--- src/rtl/decoder_seq.sv ---
// Registered binary-to-one-hot decoder with an optional scan sequencer (DECODER_SEQ_SCAN_EN).
// Latency 1 cycle from en/mode/load/sel to out/idx/valid/wrap; no backpressure, free-running.
module decoder_seq #(
    parameter int SEL_W    = 3,
    parameter int SCAN_DIV = 1
) (
    input  logic                  clk,
    input  logic                  rst_n,
    input  logic                  en,
    input  logic                  mode,
    input  logic                  load,
    input  logic [SEL_W-1:0]      sel,
    output logic [2**SEL_W-1:0]   out,
    output logic [SEL_W-1:0]      idx,
    output logic                  valid,
    output logic                  wrap
);

    localparam int OUT_W = 2**SEL_W;

    typedef enum logic [1:0] {
        ST_OFF    = 2'd0,
        ST_DIRECT = 2'd1,
        ST_SCAN   = 2'd2
    } state_t;

    state_t           state;
    state_t           state_nxt;
    logic [SEL_W-1:0] idx_nxt;
    logic [OUT_W-1:0] out_nxt;
    logic             valid_nxt;
    logic             step;

    always_ff @(posedge clk or negedge rst_n) begin
        if (!rst_n) begin
            state <= ST_OFF;
        end else begin
            state <= state_nxt;
        end
    end

    always_comb begin
        state_nxt = ST_OFF;
        if (en) begin
`ifdef DECODER_SEQ_SCAN_EN
            state_nxt = mode ? ST_SCAN : ST_DIRECT;
`else
            state_nxt = ST_DIRECT;
`endif
        end
    end

`ifdef DECODER_SEQ_SCAN_EN
    localparam int DIV_W = (SCAN_DIV > 1) ? $clog2(SCAN_DIV) : 1;
    localparam logic [DIV_W-1:0] DIV_LAST = DIV_W'(SCAN_DIV - 1);

    logic [DIV_W-1:0] div_cnt;
    logic [DIV_W-1:0] div_cnt_nxt;
    logic             wrap_nxt;

    // The divider only runs while staying in SCAN; a load or any state change restarts it.
    always_comb begin
        step        = 1'b0;
        div_cnt_nxt = '0;
        if (state == ST_SCAN && state_nxt == ST_SCAN && !load) begin
            if (div_cnt == DIV_LAST) begin
                step = 1'b1;
            end else begin
                div_cnt_nxt = div_cnt + 1'b1;
            end
        end
    end

    assign wrap_nxt = step && (idx == {SEL_W{1'b1}});

    always_ff @(posedge clk or negedge rst_n) begin
        if (!rst_n) begin
            div_cnt <= '0;
            wrap    <= 1'b0;
        end else begin
            div_cnt <= div_cnt_nxt;
            wrap    <= wrap_nxt;
        end
    end
`else
    logic unused_cfg;

    assign step = 1'b0;
    assign wrap = 1'b0;
    // mode, SCAN_DIV and the SCAN encoding only matter when the sequencer is built.
    assign unused_cfg = mode ^ (SCAN_DIV == 0) ^ (state == ST_SCAN);
`endif

    always_comb begin
        idx_nxt = idx;
        if (load) begin
            idx_nxt = sel;
        end else if (step) begin
            idx_nxt = idx + 1'b1;
        end
        valid_nxt = (state_nxt != ST_OFF);
        out_nxt   = valid_nxt ? (OUT_W'(1) << idx_nxt) : '0;
    end

    always_ff @(posedge clk or negedge rst_n) begin
        if (!rst_n) begin
            out   <= '0;
            idx   <= '0;
            valid <= 1'b0;
        end else begin
            out   <= out_nxt;
            idx   <= idx_nxt;
            valid <= valid_nxt;
        end
    end

endmodule

--- config.mk ---
export PLATFORM = asap7
export DESIGN_NAME = decoder_seq
export DESIGN_NICKNAME = d
export VERILOG_FILES = /design/src/rtl/decoder_seq.sv
export SDC_FILE = /design/constraint.sdc
export NUM_CORES = 1
export LEC_CHECK = 0
export BUFFER_PORTS_ARGS = -buffer_cell BUFx2_ASAP7_75t_R
export CORE_AREA = 1.5 1.5 5.6 5.8
export CORNER = BC
export CTS_CLUSTER_DIAMETER = 25
export DETAILED_ROUTE_END_ITERATION = 10
export DIE_AREA = 0 0 7.1 7.3
export PLACE_DENSITY = 0.73
export SKIP_CTS_REPAIR_TIMING = 1
export SYNTH_ARGS = -nofsm -noshare
export SYNTH_HDL_FRONTEND = slang
export SYNTH_SLANG_ARGS = --single-unit
--- constraint.sdc ---
# times in ps, capacitances in fF
create_clock -name clk -period 227 [get_ports clk]
set_input_delay 34.05 -clock clk [delete_from_list [all_inputs] [get_ports clk]]
set_output_delay 34.05 -clock clk [all_outputs]
set_load 10 [all_outputs]
* Yosys cells after proc, flatten, opt, wreduce, memory -nomap -nowiden
Index checks and enable logic that the tools add are counted.
** Storage, ports and cells
- Memory bits (writable) :: 0
- ROM bits :: 0
- Register bits after elaboration :: 12
- Latch bits :: 0
- Logic and storage cells :: 8
- Output and inout port bits :: 13
- Memories :: 0
- Input port bits :: 8
** Cells by class
- Divide/modulo/power cells :: 0
- Muxes and demuxes :: 3
- Reduce and logical (&&, ||, !) cells :: 1
- Shift operators :: 1
- Eq/ne operators :: 0
- $add $sub $neg :: 0
- $lt $le $gt $ge :: 0
- Multipliers :: 0
- Bitwise logic cells :: 0
** Operators by type and width (count)
- 2-to-1 mux 8 bit :: 1
- left shift 1 x 3 -> 8 bit, first input constant :: 1
- 2-to-1 mux 3 bit :: 1
- nonzero test 2 bit :: 1
- 2-to-1 mux 1 bit :: 1

* Longest topological paths before layout
Gate-level depths: netlist of run 1.
- Depth after elaboration :: 3
- Depth in mapped cells :: 5
- Gate-level depth less buffers :: 5

* Least setup slack after synthesis of run 1
Ideal clock, no wire load.
- Kind :: reg-to-reg
- Start point :: register idx[2]
- End point :: register out[5]
- Path buffers :: 0
- Arrival time :: 102.2 ps
- Period minus slack after synthesis :: 117.0 ps
- Setup time :: 14.8 ps
- Path slack :: 110.0 ps
- Data required time :: 212.2 ps
- Stages on the path, launching flop included :: 4
- Cells stage by stage :: DFFASRHQNx1 > NAND2x1 > AND3x1 > AND3x2
** Between the ends
- Longest elaborated chain between the ends :: 3
** RTL lines
- from (decl) :: RTL line 14 : output logic [SEL_W-1:0] idx,
- from (signal assigned) :: RTL line 112 : idx <= idx_nxt;
- 2-to-1 mux 3 bit :: RTL line 96 : if (load) begin
- left shift 1 x 3 -> 8 bit :: RTL line 102 : out_nxt = valid_nxt ? (OUT_W'(1) << idx_nxt) : '0;
- 2-to-1 mux 8 bit :: RTL line 102
- named net out_nxt[5] :: RTL line 30 : logic [OUT_W-1:0] out_nxt;
- to (signal assigned) :: RTL line 111 : out <= out_nxt;
- to (decl) :: RTL line 13 : output logic [2**SEL_W-1:0] out,
The timed path passes the listed nets, and every way through them passes these cells.

* Worst setup path in the final report of run 1
- Start point :: register idx[2]
- End point :: output port idx[2]
No word-level cell between the ends.

==> results.md, run 1 <==
- Crit path capture: idx[2]
- Routed via count: roughly 440
- Peak supply drop: 3280 uV
- Chip width: roughly 7.1 um
- Hold_ws: 4.86 ps
- Fin. max-slew vios: 0
- Power, Total: 0.000144 W
- RSZ-0062 raised after global routing: false
- Run status: finished, final reports clean
- Tightest Hold Check Type: in -> reg
- Initial core utilization: 0.440
- Synth top area cells: DFFASRHQNx1 (63%), INVx1 (7.9%), AND3x1 (6.1%), AND3x2 (5.7%), NAND2x1 (2.4%)
- Largest net degree at the start of global routing: 13
- Synth area leader: DFFASRHQNx1
- Hold Fails Final Rpt: 0
- Antenna cells: 0
- Die height: between 7 and 8 um
- Routed length per instance: between 0.9 and 1 um
- Post-synthesis cell type count: 17
- Pleak: 4.19 nW
- Die area: 51.8 um^2
- R2R Path Start: idx[2]
- # DRC: 0
- 1st-pass router iterations: 2
- Final setup violation count: 0
- Setup WS pre-CTS: 91.1 ps
- Gr ovfl total: 0
- DP Wirelength: 89.4 um
- Mapped Area: 7.22 um^2
- Reg-to-reg setup timing slack: around 100 ps
- PortBufs: 18
- CP Class: reg -> out
- Worst-Skew Late Latency: 29 ps
- Final ANT Viol Nets: 0
- Setup TNS: 0 ps
- Final GP Congestion: 0.486
- Worst-path clk slew: around 15 ps
- Syn Area/Cell: 0.150 um^2
- Total CTS buffers: 3
- Relative slew slack: 0.884
- First-pass GRT wire length: 171 um
- CTS H-tree depth: 1
- Nets: 89
- Area growth from synthesis to layout: 39.0%
- Final WS setup: 82.6 ps
- Worst R2R End: out[7]
- Hold-critical path depth: 1
- CP Launch Type: register
- Share of the synthesized area in the top cell type: 0.630
- Vias in the first global route: 415
- M4 WL: 10 um
- Worst Skew: 1.97 ps
- Seq/Total Area, Yosys: 0.630
- Root buf cell: BUFx2
- TritonCTS Sinks: 12
- Max Cap Violations: 0
- Total GRT Usage: 0.0271
- WL M3: 46 um
- Rows: 15
- CTS tree: done
- Io pins: 21
- Number of synthesized register bits: 12
- Power Dens Cells: ~14000 nW/um^2
- Fraction of layout cells with a size suffix above 1: 0.405
- Core area: 16.4 um^2
- Total detailed-routing wirelength: 105 um
- Arr. time, crit path: about 110 ps
- Final Cycle Share: 0.636
- Critical Path RT: 193 ps
- M2 wire length: 43 um
- Yosys warns: 1
- Clock Path Buffers: 2
- Initial DRC Count: 13
- Min cycle time layout: 144 ps
- Top fanout value on the critical path: 2
- Critical Path Source: idx[2]
- Worst Max-Slew Pin Slew: 37.1 ps
- Reg2reg path depth: 3
- F_max: 6930 MHz
- Avg Vias per Cell: 4.00
- Crit end category: output port
- Synth Instances: 48
-- synthesized netlist by cell type --
cell type and count:
AND2x2 1, AND3x1 5, AND3x2 4, AO21x2 1
AOI21x1 1, BUFx2 1, DFFASRHQNx1 12, INVx1 13
INVx2 1, INVx4 1, INVx5 1, NAND2x1 2
NOR2x1 1, OA21x2 1, OR2x6 1, TIEHIx1 1
TIELOx1 1
-- where the power goes --
group / switching [W] / total, W / leakage [nW] / internal [W]
Combinational: 0.0000310 / 0.0000433 / 2.76 / 0.0000123
Sequential: 0.00000184 / 0.0000603 / 1.30 / 0.0000585
Clock: 0.0000227 / 0.0000405 / 0.130 / 0.0000178
Total: 0.0000556 / 0.000144 / 4.19 / 0.0000886
-- flip-flops by register name, indices dropped and copies added, names as in the netlist --
signal / count
idx: 3
valid: 1
out: 8
-- cells in the final DEF (no fill, tap or decap) --
cell type and count:
AND2x2 1, AND3x1 5, AND3x2 4, AO21x2 1
AOI21x1 1, BUFx2 21, DFFASRHQNx1 12, INVx1 13
INVx2 1, INVx4 1, INVx5 1, NAND2x1 2
NOR2x1 1, OA21x2 1, OR2x6 1, TIEHIx1 12
TIELOx1 1
-- per-layer routing --
metal	track usage	share of wire
M3	0.0511	0.44
M6	0	0
M2	0.0499	0.41
M4	0.0178	0.095
M7	0	0
M5	0.0153	0.048
-- how the worst min path moves through the flow --
| stage | from | end | slack, ps |
|---|---|---|---|
| final | en | valid | 5 |
| after global routing | en | valid | 4 |
| after CTS | en | valid | 5 |
| after detailed placement | en | valid | 37 |
| after global placement | en | valid | 37 |
| after floorplan | rst_n | idx[0] | 17 |
-- kinds of logic (layout without fill, tap and decap cells) --
family	Yosys count	after routing	synth area share
buf+inv	17	37	0.123
flops	12	12	0.630
compound gates	3	3	0.0444
simple gates	14	14	0.190
other cells	2	13	0.0121
-- critical path, cell delays in order, from the launching register on --
cell	delay [ps]
DFFASRHQNx1	45
INVx1	9
BUFx2	26
-- stage by stage --
stage                     cells  instance area (um^2)  utilization
after detailed placement    106                  9.81        0.598
after global routing        109                  10.0        0.612
after global placement      106                  9.81        0.598
after CTS                   109                  10.0        0.612
final                       109                  10.0        0.612
after floorplan              59                  7.70            -
-- final cells by class --
type,count,area (um^2)
clock buffers,3,0.219
tie cells,13,0.569
inverters,16,0.816
well taps,30,0.875
multi-input cells,17,1.69
repair buffers,18,1.31
fillers,103,6.37
flip-flops and latches,12,4.55
(Power assumes the default switching activity.)
==> run 2, diff against run 1 <==
--- a/config.mk
+++ b/config.mk
@@ -5,13 +5,14 @@
 export SDC_FILE = /design/constraint.sdc
 export NUM_CORES = 1
 export LEC_CHECK = 0
+export ABC_AREA = 1
 export BUFFER_PORTS_ARGS = -buffer_cell BUFx2_ASAP7_75t_R
-export CORE_AREA = 1.5 1.5 5.6 5.8
+export CORE_MARGIN = 1.5
+export CORE_UTILIZATION = 44
 export CORNER = BC
 export CTS_CLUSTER_DIAMETER = 25
 export DETAILED_ROUTE_END_ITERATION = 10
-export DIE_AREA = 0 0 7.1 7.3
-export PLACE_DENSITY = 0.73
+export PLACE_DENSITY = 0.74
 export SKIP_CTS_REPAIR_TIMING = 1
 export SYNTH_ARGS = -nofsm -noshare
 export SYNTH_HDL_FRONTEND = slang
==> constraint.sdc (replaced) <==
# times in ps, capacitances in fF
create_clock -name clk -period 130 [get_ports clk]
set_input_delay 19.5 -clock clk [delete_from_list [all_inputs] [get_ports clk]]
set_output_delay 19.5 -clock clk [all_outputs]
set_load 10 [all_outputs]
==> run 2 against run 1 <==
Compared with the run above: worst setup slack worse by 80 ps; non-clock buffer count is 6 higher; clock power is 75% higher; first-iteration DRC count is 69% lower; area after synthesis is 18% higher.
==> results.md, run 2 <==
- Mapped Area: 8.49 um^2 (was 7.22 um^2)
- Sequential share of power: 0.382 (was 0.418)
- Yosys warns: 1 (unchanged)
- CP Launch Type: register (unchanged)
- Pleak: 5.13 nW (was 4.19 nW)
- Post-synthesis cell type count: 11 (was 17)
- Gr ovfl total: 0 (unchanged)
- Final GP Congestion: 0.496 (was 0.486)
- Final setup violation count: 0 (unchanged)
- Filler instances: 120 (was 103)
- Crit path max-delay family: flip-flops (unchanged)
- Run status: finished, final reports clean (unchanged)
- Fin. max-slew vios: 0 (unchanged)
- Routed via count: 520 (was 436)
- Slowest stage cell, crit path: DFFASRHQNx1 (unchanged)
- CP Class: reg -> out (unchanged)
- Chip width: 7.39 um (was 7.10 um)
- Power, Total: 0.000273 W (was 0.000144 W)
- Commonest cells post-synth: NOR2x1 (16), INVx1 (13), DFFASRHQNx1 (12) (was INVx1 (13), DFFASRHQNx1 (12), AND3x1 (5))
- R2R Path Start: idx[0] (was idx[2])
- First-pass GRT wire length: 205 um (was 171 um)
- Top fanout value on the critical path: 3 (was 2)
- Ys flop type: DFFASRHQNx1 (unchanged)
- Total CTS buffers: 3 (unchanged)
- Placed insts: 115 (was 106)
- 1st-pass router iterations: 2 (unchanged)
- Share of the synthesized area in the top cell type: 0.536 (was 0.630)
- Placed cell areas: 10.8 um^2 (was 9.81 um^2)
- Design Area, Final: 11.7 um^2 (was 10.0 um^2)
- DP Wirelength: 106 um (was 89.4 um)
- Worst-path clk slew: 15 ps (about the same)
- Root buf cell: BUFx2 (unchanged)
- CTS H-tree depth: 1 (unchanged)
- Reg-to-reg setup timing slack: 7 ps (was 102 ps)
- Final ANT Viol Nets: 0 (unchanged)
- Most frequent cells in the layout: BUFx2 (20), NOR2x1 (16), INVx1 (12), DFFASRHQNx1 (12), TIEHIx1 (12) (was BUFx2 (21), INVx1 (13), DFFASRHQNx1 (12), TIEHIx1 (12), AND3x1 (5))
- RSZ-0062 raised after global routing: true (was false)
- Setup TNS: 0 ps (unchanged)
- Most common cell in the netlist: NOR2x1 (was INVx1)
- Worst-Skew Late Latency: 29 ps (about the same)
- Number of synthesized register bits: 12 (unchanged)
- Seq/Total Area, Yosys: 0.536 (was 0.630)
- Initial DRC Count: 4 (was 13)
- Total GRT Usage: 0.0316 (was 0.0271)
- Nets: 104 (was 89)
- Largest net degree at the start of global routing: 13 (unchanged)
- Switch Pwr: 0.000110 W (was 0.0000556 W)
- Initial core utilization: 0.479 (was 0.440)
- Worst R2R End: out[4] (was out[7])
- Relative slew slack: 0.853 (was 0.884)
- Peak supply drop: 5630 uV (was 3280 uV)
- Reg2reg path depth: 5 (was 3)
- Filler-free cell count of the finished design: 124 (was 109)
- Total detailed-routing wirelength: 122 um (was 105 um)
- Critical Path RT: 111 ps (was 193 ps)
- Syn Area/Cell: 0.146 um^2 (was 0.150 um^2)
- WP buf/inv: 2 (unchanged)
- Synth area leader: DFFASRHQNx1 (unchanged)
- Vias in the first global route: 472 (was 415)
- Io pins: 21 (unchanged)
- # DRC: 0 (unchanged)
- WL M3: 60 um (was 46 um)
- Die height: 7.39 um (was 7.30 um)
- M2 wire length: 41 um (was 43 um)
- Worst Max-Slew Pin Slew: 47.0 ps (was 37.1 ps)
- Max Cap Violations: 0 (unchanged)
- Die area: 54.6 um^2 (was 51.8 um^2)
- P_int: 0.000163 W (was 0.0000886 W)
- Critical Path Source: idx[0] (was idx[2])
- Fraction of layout cells with a size suffix above 1: 0.383 (was 0.405)
- Rows: 15 (unchanged)
- Clock share of power: 0.260 (was 0.281)
- Synth top area cells: DFFASRHQNx1 (54%), NOR2x1 (16%), NAND2x2 (8.6%), INVx1 (6.7%), OAI21x1 (5.5%) (was DFFASRHQNx1 (63%), INVx1 (7.9%), AND3x1 (6.1%), AND3x2 (5.7%), NAND2x1 (2.4%))
- Tightest Hold Check Type: in -> async (was in -> reg)
- Core area: 17.7 um^2 (was 16.4 um^2)
- Final Cycle Share: 0.976
- Synth Instances: 58 (was 48)
- Max reg flops: 8 (unchanged)
- Final WS setup: 3.07 ps (was 82.6 ps)
- Avg Vias per Cell: 4.19 (was 4.00)
- Power Dens Cells: 23300 nW/um^2 (was 14400 nW/um^2)
- Crit end category: output port (unchanged)
- Arr. time, crit path: 107 ps (was 110 ps)
- Comb power frac: 0.358 (was 0.300)
- Clock Path Buffers: 2 (unchanged)
- Worst Skew: 2.21 ps (was 1.97 ps)
- Antenna cells: 0 (unchanged)
- Routed length per instance: 0.984 um (was 0.963 um)
- Hold Fails Final Rpt: 0 (unchanged)
- Largest regs: out x8, idx x3, valid x1 (unchanged)
- Largest Register: out (unchanged)
- Most common cell after layout, fill and taps aside: BUFx2 (unchanged)
- F_max: 7880 MHz
- CTS tree: done (unchanged)
- Setup WS pre-CTS: 7.16 ps (was 91.1 ps)
- TritonCTS Sinks: 12 (unchanged)
- Switch share: 0.404 (was 0.386)
- Min cycle time layout: around 130 ps
- Crit path largest cell delay: 47 ps (was 45 ps)
- FFs w/ async S/R, synth: 1.00 (unchanged)
- M4 WL: 14 um (was 10 um)
- Area growth from synthesis to layout: 38.0% (was 39.0%)
- Cell chain of the critical path: INVx1 > BUFx6f (was INVx1 > BUFx2)
- PortBufs: 18 (unchanged)
run 2: cell count changes after synthesis, sizes merged, moves of 2 or more:
cell   previous run  this run
OAI21             0         4
NOR2              1        16
INV              16        13
AND2              1         3
AND3              9         0
NAND2             2         6
run 2: layout make-up:
class | instances | area (um^2) | share of cell area
Timing Repair Buffer | 24 | 1.97 | 0.168
Inverter | 13 | 0.583 | 0.0498
Tie cell | 13 | 0.569 | 0.0486
Multi-Input combinational cell | 29 | 2.95 | 0.252
Clock buffer | 3 | 0.219 | 0.0187
Sequential cell | 12 | 4.55 | 0.389
Tap cell | 30 | 0.875 | 0.0747
run 2: through the flow:
stage,hold WS [ps],utilization
2_1_floorplan,2.60,-
5_1_grt,2.07,0.661
6_report,1.75,0.661
3_5_place_dp,24.1,0.612
4_1_cts,-9.67,0.624
3_3_place_gp,24.0,0.612
run 2: worst max path at each step:
stage / to / slack (ps) / cells after the start
floorplan: out[0] / 5 / 4
global placement: out[4] / 8 / 5
detailed placement: out[4] / 7 / 5
CTS: idx[1] / -9 / 2
global route: idx[0] / -0.4 / 2
finish: idx[0] / 3 / 2
run 2: worst reg2reg max path, stage delays in order, from the launching register on:
cell and delay, ps:
DFFASRHQNx1 47, BUFx3 17, NOR2x1 7, NOR2x1 17
NAND2x1 12, NOR2x1 9
run 2: cell families after synthesis:
| group | Yosys count | share of synthesized area |
|---|---|---|
| AND/OR/NAND/NOR | 25 | 0.292 |
| buffers and inverters | 15 | 0.107 |
| flip-flops | 12 | 0.536 |
| AO/OA/AOI/OAI | 4 | 0.0550 |
| other | 2 | 0.0103 |
run 2: power by group through the flow:
stage | clock (W) | sequential [W] | combinational [W]
2_1_floorplan | 0 | 0.000107 | 0.0000692
3_3_place_gp | 0 | 0.000107 | 0.0000845
3_5_place_dp | 0 | 0.000108 | 0.0000852
4_1_cts | 0.0000733 | 0.000105 | 0.0000852
5_1_grt | 0.0000767 | 0.000105 | 0.000102
6_report | 0.0000709 | 0.000104 | 0.0000977
run 2: per-layer routing:
metal | up-vias | track usage | part of all wire
M1 | 220 | - | -
M2 | 257 | 0.0585 | 0.34
M3 | 32 | 0.0587 | 0.49
M4 | 11 | 0.0239 | 0.11
M5 | 0 | 0.0154 | 0.041
M6 | 0 | 0 | 0
M7 | - | 0 | 0
==> run 3, diff against run 2 <==
--- a/config.mk
+++ b/config.mk
@@ -5,10 +5,9 @@
 export SDC_FILE = /design/constraint.sdc
 export NUM_CORES = 1
 export LEC_CHECK = 0
-export ABC_AREA = 1
 export BUFFER_PORTS_ARGS = -buffer_cell BUFx2_ASAP7_75t_R
 export CORE_MARGIN = 1.5
-export CORE_UTILIZATION = 44
+export CORE_UTILIZATION = 43
 export CORNER = BC
 export CTS_CLUSTER_DIAMETER = 25
 export DETAILED_ROUTE_END_ITERATION = 10
==> constraint.sdc (replaced) <==
# times in ps, capacitances in fF
create_clock -name clk -period 130 [get_ports clk]
set_input_delay 19.5 -clock clk [delete_from_list [all_inputs] [get_ports clk]]
set_output_delay 19.5 -clock clk [all_outputs]
set_load 2 [all_outputs]
==> run 3 against run 2 <==
Compared with the run above: sequential power about the same; clock-buffer cell count up 1; register-to-register slack lost 3 ps; non-clock buffer count is 4 lower; total power down 1.5%; combinational power down 46%; die area down 7.8%; clock skew down 0.15 ps; fmax grew 0.92%; first-iteration DRC count down 100%; routed wire length down 8.2%; sequential cell count unchanged.
==> results.md, run 3 (same netlist as run 1, synthesis figures left out) <==
- Run status: finished, final reports clean (unchanged)
- WL M3: 52 um (was 60 um)
- Avg Vias per Cell: 4.10 (was 4.19)
- Critical Path RT: 146 ps (was 111 ps)
- Most common cell after layout, fill and taps aside: BUFx2 (unchanged)
- Arr. time, crit path: 142 ps (was 107 ps)
- Hold Fails Final Rpt: 0 (unchanged)
- Largest Register: out (unchanged)
- Routed via count: 451 (was 520)
- Crit end category: register (was output port)
- Final ANT Viol Nets: 0 (unchanged)
- Die area: 50.4 um^2 (was 54.6 um^2)
- Gr ovfl total: 0 (unchanged)
- Final setup violation count: 0 (unchanged)
- Final GP Congestion: 0.489 (was 0.496)
- 1st-pass router iterations: 1 (was 2)
- CP Launch Type: register (unchanged)
- Routed length per instance: 1.02 um (was 0.984 um)
- Io pins: 21 (unchanged)
- Worst Skew: 2.06 ps (was 2.21 ps)
- Most frequent cells in the layout: BUFx2 (23), INVx1 (13), DFFASRHQNx1 (12), TIEHIx1 (12), AND3x1 (5) (was BUFx2 (20), NOR2x1 (16), INVx1 (12), DFFASRHQNx1 (12), TIEHIx1 (12))
- Max Cap Violations: 0 (unchanged)
- Tightest Hold Check Type: in -> async (unchanged)
- CP Class: reg -> reg (was reg -> out)
- F_max: 7950 MHz (was 7880 MHz)
- Root buf cell: BUFx2 (unchanged)
- CTS H-tree depth: 1 (unchanged)
- CTS tree: done (unchanged)
- Max reg flops: 8 (unchanged)
- DP Wirelength: 94.7 um (was 106 um)
- Design Area, Final: 10.3 um^2 (was 11.7 um^2)
- Relative slew slack: 0.879 (was 0.853)
- M2 wire length: 39 um (was 41 um)
- Placed cell areas: 9.75 um^2 (was 10.8 um^2)
- Worst-Skew Late Latency: 30 ps (was 29 ps)
- RSZ-0062 raised after global routing: false (was true)
- M4 WL: 14 um (unchanged)
- Power Dens Cells: 26100 nW/um^2 (was 23300 nW/um^2)
- Initial DRC Count: 0 (was 4)
- Antenna cells: 0 (unchanged)
- Final Cycle Share: 0.967 (was 0.976)
- Largest regs: out x8, idx x3, valid x1 (unchanged)
- Largest net degree at the start of global routing: 13 (unchanged)
- Worst Max-Slew Pin Slew: 38.6 ps (was 47.0 ps)
- Fin. max-slew vios: 0 (unchanged)
- Pleak: 4.43 nW (was 5.13 nW)
- First-pass GRT wire length: 185 um (was 205 um)
- TritonCTS Sinks: 12 (unchanged)
- Chip width: 7.10 um (was 7.39 um)
- # DRC: 0 (unchanged)
- Total detailed-routing wirelength: 112 um (was 122 um)
- Total GRT Usage: 0.0292 (was 0.0316)
- Fraction of layout cells with a size suffix above 1: 0.427 (was 0.383)
- Area growth from synthesis to layout: 42.6% (was 38.0%)
- PortBufs: 18 (unchanged)
- Rows: 14 (was 15)
- Vias in the first global route: 454 (was 472)
- Clock Path Buffers: 2 (unchanged)
- Min cycle time layout: 126 ps (was 127 ps)
- Nets: 91 (was 104)
- Peak supply drop: 6350 uV (was 5630 uV)
- Initial core utilization: 0.471 (was 0.479)
- Die height: 7.10 um (was 7.39 um)
- Worst-path clk slew: 17 ps (was 15 ps)
- Core area: 15.3 um^2 (was 17.7 um^2)
- Setup TNS: 0 ps (unchanged)
- Top fanout value on the critical path: 4 (was 3)
- Total CTS buffers: 3 (unchanged)
run 3: metrics by stage:
stage	hold slack (ps)	instances	util	worst slack (ps)	power, W
after floorplan	2.60	59	-	13.0	0.000141
after global placement	22.4	104	0.637	8.70	0.000159
after detailed placement	22.5	104	0.637	8.02	0.000159
after CTS	-11.3	108	0.663	4.97	0.000268
after global routing	0.345	110	0.672	1.67	0.000277
final	0.0485	110	0.672	4.23	0.000269
run 3: layout make-up:
type | count | area (um^2)
well taps | 28 | 0.816
clock buffers | 4 | 0.394
flip-flops and latches | 12 | 4.55
fillers | 89 | 5.02
inverters | 16 | 0.816
tie cells | 13 | 0.569
multi-input cells | 17 | 1.69
repair buffers | 20 | 1.46
run 3: power breakdown:
group          total (W)  internal (W)  switching [W]
Combinational  0.0000525     0.0000220      0.0000305
Sequential      0.000105      0.000102     0.00000321
Clock           0.000111     0.0000654      0.0000457
Total           0.000269      0.000189      0.0000793
run 3: worst paths after layout:
kind,start,end,slack [ps],cells after the start
hold reg to reg,idx[2],idx[2],56,2
max in group asynchronous,rst_n,out[6],118,2
setup reg to reg,idx[2],out[7],4,3
hold / removal,rst_n,idx[2],0.05,2
min in group clk,en,valid,0.6,2
setup / recovery,idx[2],out[7],4,3
run 3: worst max-delay path, stage by stage, from the launching register on:
cell,delay [ps]
DFFASRHQNx1,46
NAND2x1,17
AND3x1,27
AND3x2,22
run 3: metal layers:
| metal | vias to the layer above | GRT usage | share of wire |
|---|---|---|---|
| M1 | 191 | - | - |
| M2 | 225 | 0.0549 | 0.35 |
| M3 | 26 | 0.0517 | 0.46 |
| M4 | 9 | 0.0216 | 0.13 |
| M5 | 0 | 0.0169 | 0.045 |
| M6 | 0 | 0 | 0 |
| M7 | - | 0 | 0 |
